$ cat config.mk
export PLATFORM = ihp-sg13g2
export DESIGN_NAME = feed_pop_scheduler_flat
export DESIGN_NICKNAME = d
export VERILOG_FILES = /design/src/rtl/feed_pkg.sv /design/src/rtl/feed_pop_scheduler_if.sv /design/src/rtl/feed_skew_sreg.sv /design/src/rtl/feed_pop_scheduler.sv /design/src/flat_wrapper.sv
export SDC_FILE = /design/constraint.sdc
export NUM_CORES = 1
export LEC_CHECK = 0
export ABC_CLOCK_PERIOD_IN_PS = 2100
export BUFFER_PORTS_ARGS = -buffer_cell sg13g2_buf_2
export CORE_UTILIZATION = 50
export CTS_BUF_LIST = sg13g2_buf_4
export DETAILED_ROUTE_END_ITERATION = 8
export PLACE_DENSITY = 0.79
export SETUP_SLACK_MARGIN = 0.2
export SKIP_CTS_REPAIR_TIMING = 1
export SLEW_MARGIN = 10
export SYNTH_ARGS = -nofsm -noshare
export SYNTH_HDL_FRONTEND = slang
export SYNTH_SLANG_ARGS = --single-unit
$ cat constraint.sdc
create_clock -name i_clk -period 2.1 [get_ports i_clk]
set_input_delay 0.21 -clock i_clk [delete_from_list [all_inputs] [get_ports i_clk]]
set_output_delay 0.21 -clock i_clk [all_outputs]
set_load 0.05 [all_outputs]
$ cat src/rtl/feed_pkg.sv
// Shared types and default sizes for the feeder pop scheduler.
package feed_pkg;

    localparam int unsigned N_LANES_DEF = 8;
    localparam int unsigned CNT_W_DEF   = 16;

    typedef enum logic [2:0] {
        IDLE,
        WAIT_FILL,
        RUN,
        DRAIN,
        DONE
    } feed_sched_state_e;

endpackage

$ cat src/rtl/feed_pop_scheduler_if.sv
// Control bus between the global controller and the feeder pop scheduler.
interface feed_pop_scheduler_if #(
    parameter int unsigned N_LANES = feed_pkg::N_LANES_DEF,
    parameter int unsigned CNT_W   = feed_pkg::CNT_W_DEF
);

    logic               i_start;
    logic [CNT_W-1:0]   i_pop_cnt;
    logic               i_pipeline_en;
    logic               i_clearfifo;
    logic [N_LANES-1:0] i_fifo_empty;
    logic [N_LANES-1:0] o_pop_en;
    logic               o_busy;
    logic               o_done;
    logic               o_stall_req;

    modport master (
        output i_start, i_pop_cnt, i_pipeline_en, i_clearfifo, i_fifo_empty,
        input  o_pop_en, o_busy, o_done, o_stall_req
    );

    modport slave (
        input  i_start, i_pop_cnt, i_pipeline_en, i_clearfifo, i_fifo_empty,
        output o_pop_en, o_busy, o_done, o_stall_req
    );

endinterface

$ cat src/rtl/feed_skew_sreg.sv
// Enable-gated shift register producing a staggered (one step per lane) control vector.
module feed_skew_sreg #(
    parameter int unsigned WIDTH = 8
) (
    input  logic             i_clk,
    input  logic             i_rstn,
    input  logic             i_en,
    input  logic             i_clr,
    input  logic             i_din,
    output logic [WIDTH-1:0] o_q
);

    // Shift toward higher lanes on each enabled cycle; clear wins over enable.
    always_ff @(posedge i_clk or negedge i_rstn) begin
        if (!i_rstn) begin
            o_q <= '0;
        end else if (i_clr) begin
            o_q <= '0;
        end else if (i_en) begin
            o_q <= WIDTH'({o_q, i_din});
        end
    end

endmodule

$ cat src/rtl/feed_pop_scheduler.sv
// Skewed per-lane pop-enable generator feeding the systolic-array X/Y FIFOs.
module feed_pop_scheduler
    import feed_pkg::*;
#(
    parameter int unsigned N_LANES = N_LANES_DEF,
    parameter int unsigned CNT_W   = CNT_W_DEF
) (
    input  logic                 i_clk,
    input  logic                 i_rstn,
    feed_pop_scheduler_if.slave  bus
);

    feed_sched_state_e  state_q, state_n;
    logic [CNT_W-1:0]   cnt_q, cnt_n;
    logic [CNT_W-1:0]   lat_q, lat_n;
    logic               busy_q, done_q;
    logic [N_LANES-1:0] sr;

    // Lane 0 is fed by RUN; the other lanes follow one enabled cycle apart.
    feed_skew_sreg #(.WIDTH(N_LANES)) u_skew (
        .i_clk  (i_clk),
        .i_rstn (i_rstn),
        .i_en   (bus.i_pipeline_en),
        .i_clr  (bus.i_clearfifo),
        .i_din  (state_q == RUN),
        .o_q    (sr)
    );

    // State, pop counter, latched tile count and registered status flags.
    always_ff @(posedge i_clk or negedge i_rstn) begin
        if (!i_rstn) begin
            state_q <= IDLE;
            cnt_q   <= '0;
            lat_q   <= '0;
            busy_q  <= 1'b0;
            done_q  <= 1'b0;
        end else begin
            state_q <= state_n;
            cnt_q   <= cnt_n;
            lat_q   <= lat_n;
            busy_q  <= (state_n != IDLE);
            done_q  <= (state_n == DONE);
        end
    end

    // Next-state logic; everything holds while the pipeline is disabled except the
    // WAIT_FILL exit and the single-cycle DONE state.
    always_comb begin
        state_n = state_q;
        cnt_n   = cnt_q;
        lat_n   = lat_q;
        if (bus.i_clearfifo) begin
            state_n = IDLE;
            cnt_n   = '0;
        end else begin
            unique case (state_q)
                IDLE: begin
                    if (bus.i_start && bus.i_pipeline_en) begin
                        if (bus.i_pop_cnt != '0) begin
                            lat_n   = bus.i_pop_cnt;
                            state_n = WAIT_FILL;
                        end else begin
                            state_n = DONE;
                        end
                    end
                end
                WAIT_FILL: begin
                    if (!bus.i_fifo_empty[0]) begin
                        state_n = RUN;
                    end
                end
                RUN: begin
                    if (bus.i_pipeline_en) begin
                        if (cnt_q == lat_q - CNT_W'(1)) begin
                            cnt_n   = '0;
                            state_n = DRAIN;
                        end else begin
                            cnt_n = cnt_q + CNT_W'(1);
                        end
                    end
                end
                DRAIN: begin
                    if (bus.i_pipeline_en && (sr == '0)) begin
                        state_n = DONE;
                    end
                end
                DONE: begin
                    state_n = IDLE;
                end
                default: begin
                    state_n = IDLE;
                end
            endcase
        end
    end

    assign bus.o_pop_en    = sr;
    assign bus.o_busy      = busy_q;
    assign bus.o_done      = done_q;
    // Advisory stall: an enabled lane is about to pop an empty FIFO.
    assign bus.o_stall_req = |(sr & bus.i_fifo_empty);

endmodule

$ cat src/flat_wrapper.sv
// flat-port wrapper written by rule: the top's interface ports become plain ports
module feed_pop_scheduler_flat import feed_pkg::*;
#(
    parameter int unsigned N_LANES = N_LANES_DEF,
    parameter int unsigned CNT_W   = CNT_W_DEF
)
  (i_clk, i_rstn, bus_i_start, bus_i_pop_cnt, bus_i_pipeline_en, bus_i_clearfifo, bus_i_fifo_empty, bus_o_pop_en, bus_o_busy, bus_o_done, bus_o_stall_req);
  feed_pop_scheduler_if #(.N_LANES(N_LANES), .CNT_W(CNT_W)) bus_i ();
  input  logic i_clk;
  input  logic i_rstn;
  input wire logic [$bits(bus_i.i_start)-1:0] bus_i_start;
  input wire logic [$bits(bus_i.i_pop_cnt)-1:0] bus_i_pop_cnt;
  input wire logic [$bits(bus_i.i_pipeline_en)-1:0] bus_i_pipeline_en;
  input wire logic [$bits(bus_i.i_clearfifo)-1:0] bus_i_clearfifo;
  input wire logic [$bits(bus_i.i_fifo_empty)-1:0] bus_i_fifo_empty;
  output wire logic [$bits(bus_i.o_pop_en)-1:0] bus_o_pop_en;
  output wire logic [$bits(bus_i.o_busy)-1:0] bus_o_busy;
  output wire logic [$bits(bus_i.o_done)-1:0] bus_o_done;
  output wire logic [$bits(bus_i.o_stall_req)-1:0] bus_o_stall_req;
  assign bus_i.i_start = bus_i_start;
  assign bus_i.i_pop_cnt = bus_i_pop_cnt;
  assign bus_i.i_pipeline_en = bus_i_pipeline_en;
  assign bus_i.i_clearfifo = bus_i_clearfifo;
  assign bus_i.i_fifo_empty = bus_i_fifo_empty;
  assign bus_o_pop_en = bus_i.o_pop_en;
  assign bus_o_busy = bus_i.o_busy;
  assign bus_o_done = bus_i.o_done;
  assign bus_o_stall_req = bus_i.o_stall_req;
  feed_pop_scheduler #(.N_LANES(N_LANES), .CNT_W(CNT_W)) u_core (.i_clk(i_clk), .i_rstn(i_rstn), .bus(bus_i));
endmodule
==> results.md, run 1 <==
| Item | This run |
|:---|:---|
| Run status | finished, final reports clean |
| Worst setup EP type | flop |
| Highest-delay cell along the critical path | sg13g2_nor4_1 |
| Metal2 WL | 4820 um |
| Layout Area Growth over Synthesis | 11.5% |
| TritonCTS clock tree | built |
| Most used cell, CP | sg13g2_nor4_1 |
| Number of cells on the critical path | 8 |
| Detailed Route Iter0 Violations | 191 |
| Setup total negative slack | 0 ns |
| Max-slew violation count | 0 |
| Leading cell types by total area after synthesis | sg13g2_dfrbpq_1 (44%), sg13g2_mux2_1 (6.4%), sg13g2_o21ai_1 (6.0%), sg13g2_nor4_1 (5.2%), sg13g2_nand2_1 (4.6%) |
| Crit path DAT | 1.82 ns |
| Worst reg2reg setup slack | 0.37 ns |
| Unrepaired setup endpoints after global routing | no |
| Final Cycle Share | 82.4% |
| Overflow after GRT | 0 |
| Final RePlAce weighted congestion | 0.541 |
| Number of placement rows | 25 |
| P per Cell Area | 351 mW/mm^2 |
| Post-synthesis cell type with the largest combined area | sg13g2_dfrbpq_1 |
| Routed wire length on Metal3 | 4250 um |
| Worst hold slack across all endpoints | 0.168 ns |
| Family of cells with the greatest summed delay on the critical path | simple AND/OR/NAND/NOR gates |
| Critical Path RT | 2.19 ns |
| Initial antenna violation count | 0 |
| Final setup violation count | 0 |
| R2r startpoint | u_core.lat_q[4]$_DFFE_PN0P_ |
| Total Metal4 wirelength after detailed routing | 383 um |
| Boundary Pins | 40 |
| Port Buffers | 39 |
| Dpl hpwl | 7410 um |
| X dimension of the die | 133 um |
| Worst-Skew Late Latency | 0.23 ns |
| Total CTS buffers | 9 |
| Nets in the synthesized netlist | 343 |
| Max-capacitance violation count | 0 |
| Gate count after technology mapping | 314 |
| Initial standard-cell utilization of the core | 52.4% |
| Leak | 0.266 uW |
| Chip Height | 133 um |
| Maximum number of pins on one net before global-route repair | 9 |
| Delay of the slowest cell on the worst path | 0.33 ns |
| Number of cell instances on the worst register-to-register path | 8 |
| CTS H-tree lvls | 3 |
| Total inserted antenna cells | 0 |
| Worst setup startpoint | u_core.lat_q[4]$_DFFE_PN0P_ |
| Sequential cell area fraction in the yosys report | 44.4% |
| Post-DR vias/cell | 6.69 |
| Worst setup SP type | flop |
| Cell-by-cell listing of the critical path | nor4_1, nand3_1, and2_1, nor4_1, nand4_1, buf_2, or2_1, a21oi_1 |
| Synthesized area | 0.00485 mm^2 |
| F_max | 578 MHz |
| Fin Clk Skew | 0.00653 ns |
| Ratio of cells with drive above 1 in the final layout | 14.1% |
| Final count of hold timing violations | 0 |
| First-pass GRT wire length | 15300 um |
| Number of nets in the layout | 403 |
| Post-synth cell types | 28 |
| Max-fanout violation count | 0 |
| Via count of the first global-routing pass | 2460 |
| Worst slew slack as a fraction of its limit | 73.7% |
| Share of the synthesized area in the top cell type | 44.4% |
| Avg Synthesized Cell Area | 15.4 um^2 |
| Number of well taps | 0 |
| Die ar. | 0.0178 mm^2 |
| Routed wirelength normalized by instance count | 25.1 um |
| Via count | 2515 |
| Shortest period the worst path allows | 1.73 ns |
| Highest metal layer used by the detailed router | Metal4 |
| Measured slew at the worst slew-check pin | 0.660 ns |
| Endpoint of the worst setup timing path | u_core.bus.o_busy$_DFF_PN0_ |
| Antenna viol nets, final | 0 |
| Global Route Usage Sum | 7.53% |
| FF+latch count, synth | 44 |
| Number of buffers on the longest clock path | 2 |
| Critical path start-end classification | reg2reg |
| IR drop worst, VDD | 3.70 mV |
| Clock-pin slew reported for the worst setup and hold paths after clock tree synthesis | 0.05 ns |
| Min-delay worst type | in2reg |
| Number of iterations in the first detailed-routing pass | 4 |
| Worst path bufs/invs | 1 |
| Clk root buf | sg13g2_buf_4 |
| Total wire length after detailed routing | 9450 um |
| Total number of clock tree sinks | 44 |
| Ys Warns | 1 |
| Number of remaining DRC errors | 0 |
| Std-Cell Core Area | 0.00925 mm^2 |
| Critical R2R Capture | u_core.bus.o_busy$_DFF_PN0_ |
| Maximum fanout encountered on the critical timing path | 8 |
sequential cells by signal, summed over array words and instances (netlist names):
| register | flops |
|---|---|
| u_core.state_q | 2 |
| u_core.bus.o_busy | 1 |
| u_core.bus.o_done | 1 |
| u_core.cnt_q | 16 |
| u_core.u_skew.o_q | 8 |
| u_core.lat_q | 16 |
kinds of logic after synthesis:
logic type | share of synthesized area [%]
AO/OA/AOI/OAI | 13.4
XOR/XNOR | 2.99
buffers and inverters | 4.60
flip-flops | 44.4
multiplexers | 6.36
AND/OR/NAND/NOR | 28.2
metrics by stage:
step / instance area (um^2) / setup slack [ns] / instances / total power (uW) / utilization [%]
after floorplan: 4850 / 0.544 / 314 / 1470 / -
after global placement: 5240 / 0.374 / 361 / 1550 / 56.6
after detailed placement: 5240 / 0.318 / 361 / 1560 / 56.6
after CTS: 5390 / 0.303 / 374 / 1910 / 58.3
after global routing: 5410 / 0.232 / 376 / 1980 / 58.5
final: 5410 / 0.369 / 376 / 1900 / 58.5
synthesized netlist by cell type:
cell / count
sg13g2_dfrbpq_1: 44
sg13g2_o21ai_1: 32
sg13g2_nand2_1: 31
sg13g2_a21oi_1: 23
sg13g2_nor4_1: 23
sg13g2_nand2b_1: 18
sg13g2_mux2_1: 17
sg13g2_nor2_1: 16
sg13g2_nor3_1: 15
sg13g2_nor2b_1: 13
sg13g2_inv_1: 12
sg13g2_a22oi_1: 10
sg13g2_buf_1: 9
sg13g2_and2_1: 7
sg13g2_xnor2_1: 7
sg13g2_and4_1: 5
sg13g2_buf_2: 5
sg13g2_nand3_1: 5
sg13g2_nand4_1: 4
sg13g2_nand3b_1: 3
sg13g2_or4_1: 3
sg13g2_xor2_1: 3
sg13g2_a221oi_1: 2
sg13g2_buf_8: 2
sg13g2_or2_1: 2
sg13g2_a21o_1: 1
sg13g2_and3_1: 1
sg13g2_nor4_2: 1
worst min-delay path by stage:
stage / start / to / slack, ns / depth (start not counted)
finish: bus_i_pop_cnt[1] / u_core.lat_q[1]$_DFFE_PN0P_ / 0.17 / 3
global placement: u_core.bus.o_done$_DFF_PN0_ / u_core.state_q[1]$_DFF_PN0_ / 0.30 / 1
CTS: bus_i_pop_cnt[1] / u_core.lat_q[1]$_DFFE_PN0P_ / 0.16 / 3
global route: bus_i_pop_cnt[1] / u_core.lat_q[1]$_DFFE_PN0P_ / 0.14 / 3
floorplan: u_core.lat_q[12]$_DFFE_PN0P_ / u_core.lat_q[12]$_DFFE_PN0P_ / 0.30 / 2
detailed placement: u_core.bus.o_done$_DFF_PN0_ / u_core.state_q[1]$_DFF_PN0_ / 0.31 / 1
placed cells by master, fill, tap and decap left out:
master,Yosys,routed
sg13g2_dfrbpq_1,44,44
sg13g2_buf_2,5,42
sg13g2_o21ai_1,32,32
sg13g2_nand2_1,31,31
sg13g2_nor4_1,23,23
sg13g2_a21oi_1,23,23
sg13g2_buf_1,9,22
sg13g2_nand2b_1,18,18
sg13g2_mux2_1,17,17
sg13g2_inv_1,12,16
sg13g2_nor2_1,16,16
sg13g2_nor3_1,15,15
sg13g2_nor2b_1,13,13
sg13g2_a22oi_1,10,10
sg13g2_buf_4,0,9
sg13g2_and2_1,7,7
sg13g2_xnor2_1,7,7
sg13g2_and4_1,5,5
sg13g2_nand3_1,5,5
sg13g2_nand4_1,4,4
sg13g2_nand3b_1,3,3
sg13g2_xor2_1,3,3
sg13g2_or4_1,3,3
sg13g2_a221oi_1,2,2
sg13g2_or2_1,2,2
sg13g2_nor4_2,1,1
sg13g2_a21o_1,1,1
sg13g2_and3_1,1,1
sg13g2_buf_8,2,1
cell type report:
class	instances	area, um^2
timing repair buffer	65	564
sequential	44	2160
clock buffer	9	131
inverter	12	65.3
multi-input combinational	242	2470
fill	495	3840
clock inverter	4	21.8
worst reg2reg max path, stage delays in order (launching register included):
cell	delay [ns]
sg13g2_dfrbpq_1	0.24
sg13g2_nor4_1	0.33
sg13g2_nand3_1	0.18
sg13g2_and2_1	0.11
sg13g2_nor4_1	0.17
sg13g2_nand4_1	0.22
sg13g2_buf_2	0.14
sg13g2_or2_1	0.12
sg13g2_a21oi_1	0.08
layer usage:
layer,up-vias,GRT usage [%]
Metal2,1154,19.1
Metal5,-,0
Metal1,1282,-
Metal4,0,0.212
Metal3,79,11.7
power breakdown:
group,total [uW],switching [uW],internal (uW)
registers,1290,64.1,1230
clock network,353,189,163
logic,253,118,135
total,1900,371,1530
Power figures use the tool's default switching activity.
==> run 2, diff against run 1 <==
--- a/config.mk
+++ b/config.mk
@@ -5,7 +5,8 @@
 export SDC_FILE = /design/constraint.sdc
 export NUM_CORES = 1
 export LEC_CHECK = 0
-export ABC_CLOCK_PERIOD_IN_PS = 2100
+export ABC_AREA = 1
+export ABC_CLOCK_PERIOD_IN_PS = 1690
 export BUFFER_PORTS_ARGS = -buffer_cell sg13g2_buf_2
 export CORE_UTILIZATION = 50
 export CTS_BUF_LIST = sg13g2_buf_4
==> constraint.sdc (replaced) <==
create_clock -name i_clk -period 1.69 [get_ports i_clk]
set_input_delay 0.169 -clock i_clk [delete_from_list [all_inputs] [get_ports i_clk]]
set_output_delay 0.169 -clock i_clk [all_outputs]
set_load 0.05 [all_outputs]
==> run 2 against run 1 <==
  * The flow now finishes with violations (negative setup slack)
  * Combinational power is 40% higher
  * Global-route usage is 0.73 points lower
  * Utilization is 2.4 points higher
  * Fmax is 0.33% lower
  * Routed wire length is 13% lower
  * Critical path depth is 9 higher
  * Synthesized cell count is 7.3% higher
  * First-iteration DRC count is 52% lower
  * Largest power group unchanged
==> results.md, run 2 <==
| Item | This run | vs previous |
|:---|:---|:---|
| Post-synth cell types | 26 | -7.1% |
| Dpl hpwl | 6670 um | -10% |
| Run status | finished with violations |  |
| Number of well taps | 0 | unchanged |
| Initial standard-cell utilization of the core | 51.8% | -0.61 points |
| FF+latch count, synth | 44 | unchanged |
| Std-Cell Core Area | 0.00912 mm^2 | -1.5% |
| Number of buffers on the longest clock path | 2 | unchanged |
| Worst slew slack as a fraction of its limit | 90.0% | +16 points |
| X dimension of the die | 132 um | -0.97% |
| Maximum fanout encountered on the critical timing path | 8 | unchanged |
| Final standard cell count with taps included and fillers excluded | 432 | +15% |
| First-pass GRT wire length | 13500 um | -11% |
| Global Route Usage Sum | 6.80% | -0.73 points |
| Chip Height | 132 um | -0.97% |
| Total CTS buffers | 9 | unchanged |
| Max-slew violation count | 0 | unchanged |
| Most frequent cell after synthesis | sg13g2_nand2_1 |  |
| F_max | 576 MHz | -0.33% |
| Synthesized area | 0.00472 mm^2 | -2.6% |
| Routed wirelength normalized by instance count | 19.1 um | -24% |
| Fraction of power consumed by sequential logic | 66.2% | -1.9 points |
| Post-synthesis cell type with the largest combined area | sg13g2_dfrbpq_1 |  |
| Leading cell type in the layout, fill and taps excluded | sg13g2_nand2_1 |  |
| Crit path DAT | 1.85 ns | +0.03 ns |
| Endpoint of the worst setup timing path | u_core.cnt_q[7]$_DFFE_PN0P_ |  |
| Total wire length after detailed routing | 8260 um | -13% |
| Fraction of the core area covered by cells at the end of the flow | 60.9% | +2.4 points |
| Final setup violation count | 18 | +18 |
| Boundary Pins | 40 | unchanged |
| Final Cycle Share | 103% | +20 points |
| Number of placement rows | 25 | unchanged |
| Via count of the first global-routing pass | 2323 | -5.6% |
| Total inserted antenna cells | 0 | unchanged |
| Fin Clk Skew | 0.00665 ns | +0.000112 ns |
| Switching share of power | 19.9% | +0.32 points |
| Final count of hold timing violations | 0 | unchanged |
| Violated checks | negative setup slack |  |
| Worst-Skew Late Latency | 0.23 ns | about the same |
| Final RePlAce weighted congestion | 0.535 | -1.1% |
| Worst reg2reg setup slack | -0.05 ns | -0.42 ns |
| Number of remaining DRC errors | 0 | unchanged |
| Die ar. | 0.0175 mm^2 | -1.9% |
| Critical path start-end classification | reg2reg |  |
| Port Buffers | 39 | unchanged |
| Overflow after GRT | 0 | unchanged |
| IR drop worst, VDD | 10.6 mV | +190% |
| CTS H-tree lvls | 3 | unchanged |
| R2r startpoint | u_core.lat_q[0]$_DFFE_PN0P_ |  |
| Critical Path RT | 1.81 ns | -0.38 ns |
| Worst hold slack across all endpoints | 0.0981 ns | -0.0696 ns |
| Clock share of power | 18.8% | +0.2 points |
| Ratio of cells with drive above 1 in the final layout | 16.0% | +1.9 points |
| Measured slew at the worst slew-check pin | 0.250 ns | -0.410 ns |
| Number of cell instances on the worst register-to-register path | 17 | +9 |
| Leak | 0.245 uW | -8.1% |
| Largest registers | u_core.cnt_q (16), u_core.lat_q (16), u_core.u_skew.o_q (8) |  |
| TritonCTS clock tree | built |  |
| Maximum number of pins on one net before global-route repair | 9 | unchanged |
| Avg Synthesized Cell Area | 14.0 um^2 | -9.3% |
| Detailed Route Iter0 Violations | 91 | -52% |
| Int Pwr | 1890 uW | +24% |
| Shortest period the worst path allows | 1.74 ns | +0.00564 ns |
| Layout Area Growth over Synthesis | 17.5% |  |
| Commonest cells after routing, fill and taps aside | sg13g2_nand2_1 (109), sg13g2_buf_2 (43), sg13g2_dfrbpq_1 (42) |  |
| Gate count after technology mapping | 337 | +7.3% |
| Min-delay worst type | in2reg |  |
| Number of nets in the layout | 456 | +13% |
| Number of iterations in the first detailed-routing pass | 4 | unchanged |
| Leading cell types by total area after synthesis | sg13g2_dfrbpq_1 (46%), sg13g2_nand2_1 (17%), sg13g2_nand3_1 (6.7%), sg13g2_xnor2_1 (6.5%), sg13g2_o21ai_1 (4.4%) |  |
| Antenna viol nets, final | 0 | unchanged |
| Combinational fraction of design power | 15.0% | +1.7 points |
| Setup total negative slack | -0.534 ns | -0.534 ns |
| Primary flip-flop cell chosen by synthesis mapping | sg13g2_dfrbpq_1 |  |
| Worst setup EP type | flop |  |
| Sequential cell area fraction in the yosys report | 45.6% | +1.2 points |
| Commonest cells post-synth | sg13g2_nand2_1 (110), sg13g2_dfrbpq_1 (44), sg13g2_nand3_1 (35), sg13g2_inv_1 (33), sg13g2_o21ai_1 (23) |  |
| Unrepaired setup endpoints after global routing | yes |  |
| Share of the synthesized area in the top cell type | 45.6% | +1.2 points |
| Total placed cells including tap cells | 412 | +14% |
| Worst setup SP type | flop |  |
| Nets in the synthesized netlist | 366 | +6.7% |
| Clk root buf | sg13g2_buf_4 |  |
| Max-capacitance violation count | 0 | unchanged |
| Post-DR vias/cell | 5.44 | -19% |
| Setup WS post-layout | -0.0465 ns | -0.416 ns |
| Critical R2R Capture | u_core.cnt_q[7]$_DFFE_PN0P_ |  |
| Via count | 2348 | -6.6% |
| Net Sw Power | 469 uW | +26% |
| Ys Warns | 1 | unchanged |
| Max-fanout violation count | 0 | unchanged |
| Initial antenna violation count | 0 | unchanged |
| P per Cell Area | 425 mW/mm^2 | +21% |
| Pre-CTS setup slack | -0.0208 ns | -0.339 ns |
| Worst setup startpoint | u_core.lat_q[0]$_DFFE_PN0P_ |  |
| Total number of clock tree sinks | 44 | unchanged |
| Clock-pin slew reported for the worst setup and hold paths after clock tree synthesis | 0.05 ns | about the same |
run 2: cell types whose count changed after synthesis, moves of 10 or more:
cell and change:
sg13g2_inv_1 +21, sg13g2_nand2b_1 -15, sg13g2_xnor2_1 +14, sg13g2_mux2_1 -14
sg13g2_nand3_1 +30, sg13g2_nand2_1 +79, sg13g2_a21oi_1 -18, sg13g2_a22oi_1 -10
sg13g2_nor4_1 -18
run 2: layout make-up:
class	instances	area (um^2)
repair buffers	86	726
clock buffers	9	131
multi-input cells	253	2320
clock inverters	7	38.1
fillers	507	3570
inverters	33	180
flip-flops and latches	44	2160
run 2: kinds of logic (layout without fill, tap and decap cells):
kind of cell              after synthesis  count (layout)  share of synthesized area (%)
AOI/OAI and AO/OA                      31              31                           6.26
and+or+nand+nor                       193             193                           33.4
DFF                                    44              44                           45.6
xor gates and xnor gates               26              26                           7.99
buffers and inverters                  40             135                           5.57
muxes                                   3               3                           1.15
run 2: layer usage:
layer	track usage, %	routed length, um	share of wire (%)
Metal2	17.5	4540	55
Metal4	0	136	1.6
Metal3	10.5	3590	43
Metal5	0	0	0
run 2: worst min-delay path by stage:
| stage | startpoint | end | slack [ns] | cells after the start |
|---|---|---|---|---|
| after detailed placement | u_core.lat_q[14]$_DFFE_PN0P_ | u_core.lat_q[14]$_DFFE_PN0P_ | 0.31 | 2 |
| after global placement | u_core.u_skew.o_q[1]$_DFFE_PN0P_ | u_core.u_skew.o_q[1]$_DFFE_PN0P_ | 0.31 | 2 |
| after CTS | bus_i_pop_cnt[13] | u_core.lat_q[13]$_DFFE_PN0P_ | 0.09 | 3 |
| after floorplan | i_rstn | u_core.bus.o_busy$_DFF_PN0_ | 0.27 | 0 |
| final | bus_i_pop_cnt[13] | u_core.lat_q[13]$_DFFE_PN0P_ | 0.1 | 3 |
| after global routing | bus_i_pop_cnt[13] | u_core.lat_q[13]$_DFFE_PN0P_ | 0.08 | 3 |
run 2: critical path, cell delays in order (launching register included):
cell	delay (ns)
sg13g2_dfrbpq_2	0.19
sg13g2_nor2_2	0.06
sg13g2_nand4_1	0.14
sg13g2_nor3_2	0.13
sg13g2_nand4_1	0.11
sg13g2_buf_2	0.11
sg13g2_buf_1	0.08
sg13g2_nand2_1	0.04
sg13g2_nand2_1	0.05
sg13g2_nand2_1	0.04
sg13g2_nand3_1	0.11
sg13g2_nor2b_2	0.06
sg13g2_nand3_1	0.12
sg13g2_nor2b_2	0.09
sg13g2_nand2_2	0.07
sg13g2_buf_8	0.09
sg13g2_nand3_1	0.05
sg13g2_nand2_1	0.05
run 2: through the flow:
| step | total power, uW | cell area, um^2 |
|---|---|---|
| 5_1_grt | 2470 | 5550 |
| 3_5_place_dp | 1920 | 5330 |
| 3_3_place_gp | 1910 | 5330 |
| 2_1_floorplan | 1810 | 4730 |
| 4_1_cts | 2360 | 5500 |
| 6_report | 2360 | 5550 |
run 2: power groups by stage:
stage               Sequential (uW)  Combinational (uW)  Clock, uW
floorplan                      1580                 223          0
global placement               1570                 338          0
detailed placement             1580                 346          0
CTS                            1560                 348        455
global route                   1570                 400        502
finish                         1560                 355        443
==> run 3, diff against run 2 <==
--- a/config.mk
+++ b/config.mk
@@ -6,7 +6,7 @@
 export NUM_CORES = 1
 export LEC_CHECK = 0
 export ABC_AREA = 1
-export ABC_CLOCK_PERIOD_IN_PS = 1690
+export ABC_CLOCK_PERIOD_IN_PS = 1600
 export BUFFER_PORTS_ARGS = -buffer_cell sg13g2_buf_2
 export CORE_UTILIZATION = 50
 export CTS_BUF_LIST = sg13g2_buf_4
==> constraint.sdc (replaced) <==
create_clock -name i_clk -period 1.6 [get_ports i_clk]
set_input_delay 0.16 -clock i_clk [delete_from_list [all_inputs] [get_ports i_clk]]
set_output_delay 0.16 -clock i_clk [all_outputs]
set_load 0.05 [all_outputs]
==> run 3 against run 2 <==
  * The run still ends with negative setup slack unresolved
  * Routed wire length rose by 1.7%
  * Utilization is 1.1 points higher
  * Register-to-register slack worse by 0.15 ns
  * Die area is the same
  * Largest cell class unchanged
  * Largest power group unchanged
==> results.md, run 3 (synthesis results as in run 2) <==
| Item | This run | vs previous |
|:---|:---|:---|
| Critical path start-end classification | reg2reg |  |
| IR drop worst, VDD | 4.85 mV | -54% |
| Leak | 0.239 uW | -2.3% |
| Die ar. | 0.0175 mm^2 | unchanged |
| Total wire length after detailed routing | 8400 um | +1.7% |
| Leading cell type in the layout, fill and taps excluded | sg13g2_nand2_1 |  |
| Boundary Pins | 40 | unchanged |
| Global Route Usage Sum | 6.97% | +0.17 points |
| Combinational fraction of design power | 16.1% | +1.1 points |
| P per Cell Area | 447 mW/mm^2 | +5.1% |
| Min-delay worst type | in2reg |  |
| Final Cycle Share | 112% | +9.5 points |
| Fraction of the core area covered by cells at the end of the flow | 62.0% | +1.1 points |
| Delay of the slowest cell on the worst path | 0.19 ns | about the same |
| Port Buffers | 39 | unchanged |
| Int Pwr | 2010 uW | +6.3% |
| Shortest period the worst path allows | 1.80 ns | +0.0593 ns |
| Setup WS post-layout | -0.196 ns | -0.149 ns |
| Final Total Pwr | 2520 uW | +7.0% |
| R2r startpoint | u_core.lat_q[0]$_DFFE_PN0P_ |  |
| Pre-CTS setup slack | -0.128 ns | -0.108 ns |
| Routed wire length on Metal3 | 3590 um | unchanged |
| Worst setup startpoint | u_core.lat_q[0]$_DFFE_PN0P_ |  |
| Cell-by-cell listing of the critical path | nor2_2, nand4_1, nor3_2, nand3_1, buf_4, buf_1, nand2_1, nand3_1, nand2_1, nand3_1, nor2b_2, nand3_1, nor2b_2, nand2_2, buf_4, nand3_1, nand2_1 |  |
| Worst-Skew Late Latency | 0.24 ns | about the same |
| Number of well taps | 0 | unchanged |
| Worst hold start | bus_i_pop_cnt[13] |  |
| Layout Area Growth over Synthesis | 19.6% |  |
| Run status | finished with violations |  |
| CTS H-tree lvls | 3 | unchanged |
| Detailed Route Iter0 Violations | 156 | +71% |
| Number of buffers on the longest clock path | 2 | unchanged |
| Antenna viol nets, final | 0 | unchanged |
| Initial antenna violation count | 0 | unchanged |
| Critical R2R Capture | u_core.cnt_q[10]$_DFFE_PN0P_ |  |
| Number of placement rows | 25 | unchanged |
| Initial standard-cell utilization of the core | 51.8% | unchanged |
| Total CTS buffers | 9 | unchanged |
| Worst slew slack as a fraction of its limit | 87.8% | -2.2 points |
| Chip Height | 132 um | unchanged |
| Fraction of power consumed by sequential logic | 65.3% | -0.9 points |
| Net Sw Power | 515 uW | +9.8% |
| Clock share of power | 18.6% | -0.2 points |
| Number of remaining DRC errors | 0 | unchanged |
| Total of fill cells in the finished design | 517 | +2.0% |
| Endpoint of the worst setup timing path | u_core.cnt_q[10]$_DFFE_PN0P_ |  |
| Number of nets in the layout | 462 | +1.3% |
| First-pass GRT wire length | 13800 um | +1.6% |
| Clock-pin slew reported for the worst setup and hold paths after clock tree synthesis | 0.05 ns | about the same |
| Unrepaired setup endpoints after global routing | yes |  |
| Final setup violation count | 18 | unchanged |
| Setup total negative slack | -3.02 ns | -2.49 ns |
| Final count of hold timing violations | 0 | unchanged |
| Clk root buf | sg13g2_buf_4 |  |
| Worst setup SP type | flop |  |
| Total Metal4 wirelength after detailed routing | 191 um | +40% |
| Fin Clk Skew | 0.00699 ns | +0.000345 ns |
| Family of cells with the greatest summed delay on the critical path | simple AND/OR/NAND/NOR gates |  |
| Ratio of cells with drive above 1 in the final layout | 18.9% | +3.0 points |
| Worst reg2reg setup slack | -0.20 ns | -0.15 ns |
| Total inserted antenna cells | 0 | unchanged |
| TritonCTS clock tree | built |  |
| Violated checks | negative setup slack |  |
| Maximum fanout encountered on the critical timing path | 7 | -1 |
| Commonest cells after routing, fill and taps aside | sg13g2_nand2_1 (102), sg13g2_buf_1 (45), sg13g2_buf_2 (44) |  |
| Max-fanout violation count | 0 | unchanged |
| Most used cell, CP | sg13g2_nand3_1 |  |
| Overflow after GRT | 0 | unchanged |
| Number of cells on the critical path | 17 | unchanged |
| Critical Path RT | 1.73 ns | -0.08 ns |
| Maximum number of pins on one net before global-route repair | 9 | unchanged |
| Highest-delay cell along the critical path | sg13g2_dfrbpq_2 |  |
| Std-Cell Core Area | 0.00912 mm^2 | unchanged |
| Number of cell instances on the worst register-to-register path | 17 | unchanged |
| Multi-input combinational cell area | 0.00236 mm^2 | +2.0% |
| Final RePlAce weighted congestion | 0.536 | +0.30% |
| Routed wirelength normalized by instance count | 19.2 um | +0.30% |
| Seq. cell area | 0.00216 mm^2 | unchanged |
| X dimension of the die | 132 um | unchanged |
| Via count | 2448 | +4.3% |
| Worst hold slack across all endpoints | 0.0854 ns | -0.0127 ns |
| Largest registers | u_core.cnt_q (16), u_core.lat_q (16), u_core.u_skew.o_q (8) |  |
| Number of iterations in the first detailed-routing pass | 4 | unchanged |
| Total number of clock tree sinks | 44 | unchanged |
| Dpl hpwl | 6830 um | +2.5% |
| Max-capacitance violation count | 0 | unchanged |
| Worst path bufs/invs | 3 | unchanged |
| Measured slew at the worst slew-check pin | 0.306 ns | +0.0558 ns |
| F_max | 557 MHz | -3.3% |
| Crit path DAT | 1.92 ns | +0.07 ns |
| Via count of the first global-routing pass | 2339 | +0.69% |
| Switching share of power | 20.4% | +0.52 points |
| Max-slew violation count | 0 | unchanged |
| Post-DR vias/cell | 5.59 | +2.8% |
| Metal2 WL | 4620 um | +1.9% |
| Worst setup EP type | flop |  |
==> run 3: cell count changes in the layout (fill, tap and decap cells not counted) <==
cell	delta
sg13g2_buf_1	+4
sg13g2_buf_2	+1
sg13g2_buf_4	+1
sg13g2_nand2_1	-7
sg13g2_nand2_2	+7
sg13g2_nor2_1	-3
sg13g2_nor2_2	+3
sg13g2_nor2b_1	-1
sg13g2_nor2b_2	+1
sg13g2_nor3_1	-1
sg13g2_nor3_2	+1
==> run 3: worst min path at each step <==
stage                     slack [ns]                                to  cells past startpoint
after floorplan                 0.26       u_core.bus.o_busy$_DFF_PN0_                      0
after global placement          0.30  u_core.u_skew.o_q[1]$_DFFE_PN0P_                      2
after detailed placement        0.32  u_core.u_skew.o_q[7]$_DFFE_PN0P_                      2
after CTS                       0.07      u_core.lat_q[13]$_DFFE_PN0P_                      3
after global routing            0.06      u_core.lat_q[13]$_DFFE_PN0P_                      3
final                           0.09      u_core.lat_q[13]$_DFFE_PN0P_                      3
==> run 3: through the flow <==
step / area, um^2 / instances
final: 5650 / 438
after global routing: 5650 / 438
after CTS: 5540 / 434
after detailed placement: 5380 / 418
after global placement: 5380 / 418
after floorplan: 4730 / 337
==> run 3: area by class of cell <==
class / instances / area share (%)
multi-input combinational: 253 / 41.8
sequential: 44 / 38.2
timing repair buffer: 92 / 13.8
inverter: 33 / 3.18
clock buffer: 9 / 2.31
clock inverter: 7 / 0.675
==> run 3: metal layers <==
| metal | global-route usage, % | part of all wire, % | up-vias |
|---|---|---|---|
| Metal1 | - | - | 1326 |
| Metal2 | 18.0 | 55 | 1075 |
| Metal3 | 10.8 | 43 | 47 |
| Metal4 | 0 | 2.3 | 0 |
| Metal5 | 0 | 0 | - |
==> run 3: power by group through the flow <==
stage / Combinational (uW) / Sequential (uW) / Clock [uW]
2_1_floorplan: 236 / 1670 / 0
3_3_place_gp: 363 / 1660 / 0
3_5_place_dp: 373 / 1670 / 0
4_1_cts: 375 / 1650 / 478
5_1_grt: 453 / 1660 / 528
6_report: 406 / 1650 / 469
==> run 3: worst min-delay path, stage by stage <==
cell and delay, ns:
sg13g2_buf_2 0.06, sg13g2_nand2_1 0.04, sg13g2_o21ai_1 0.04
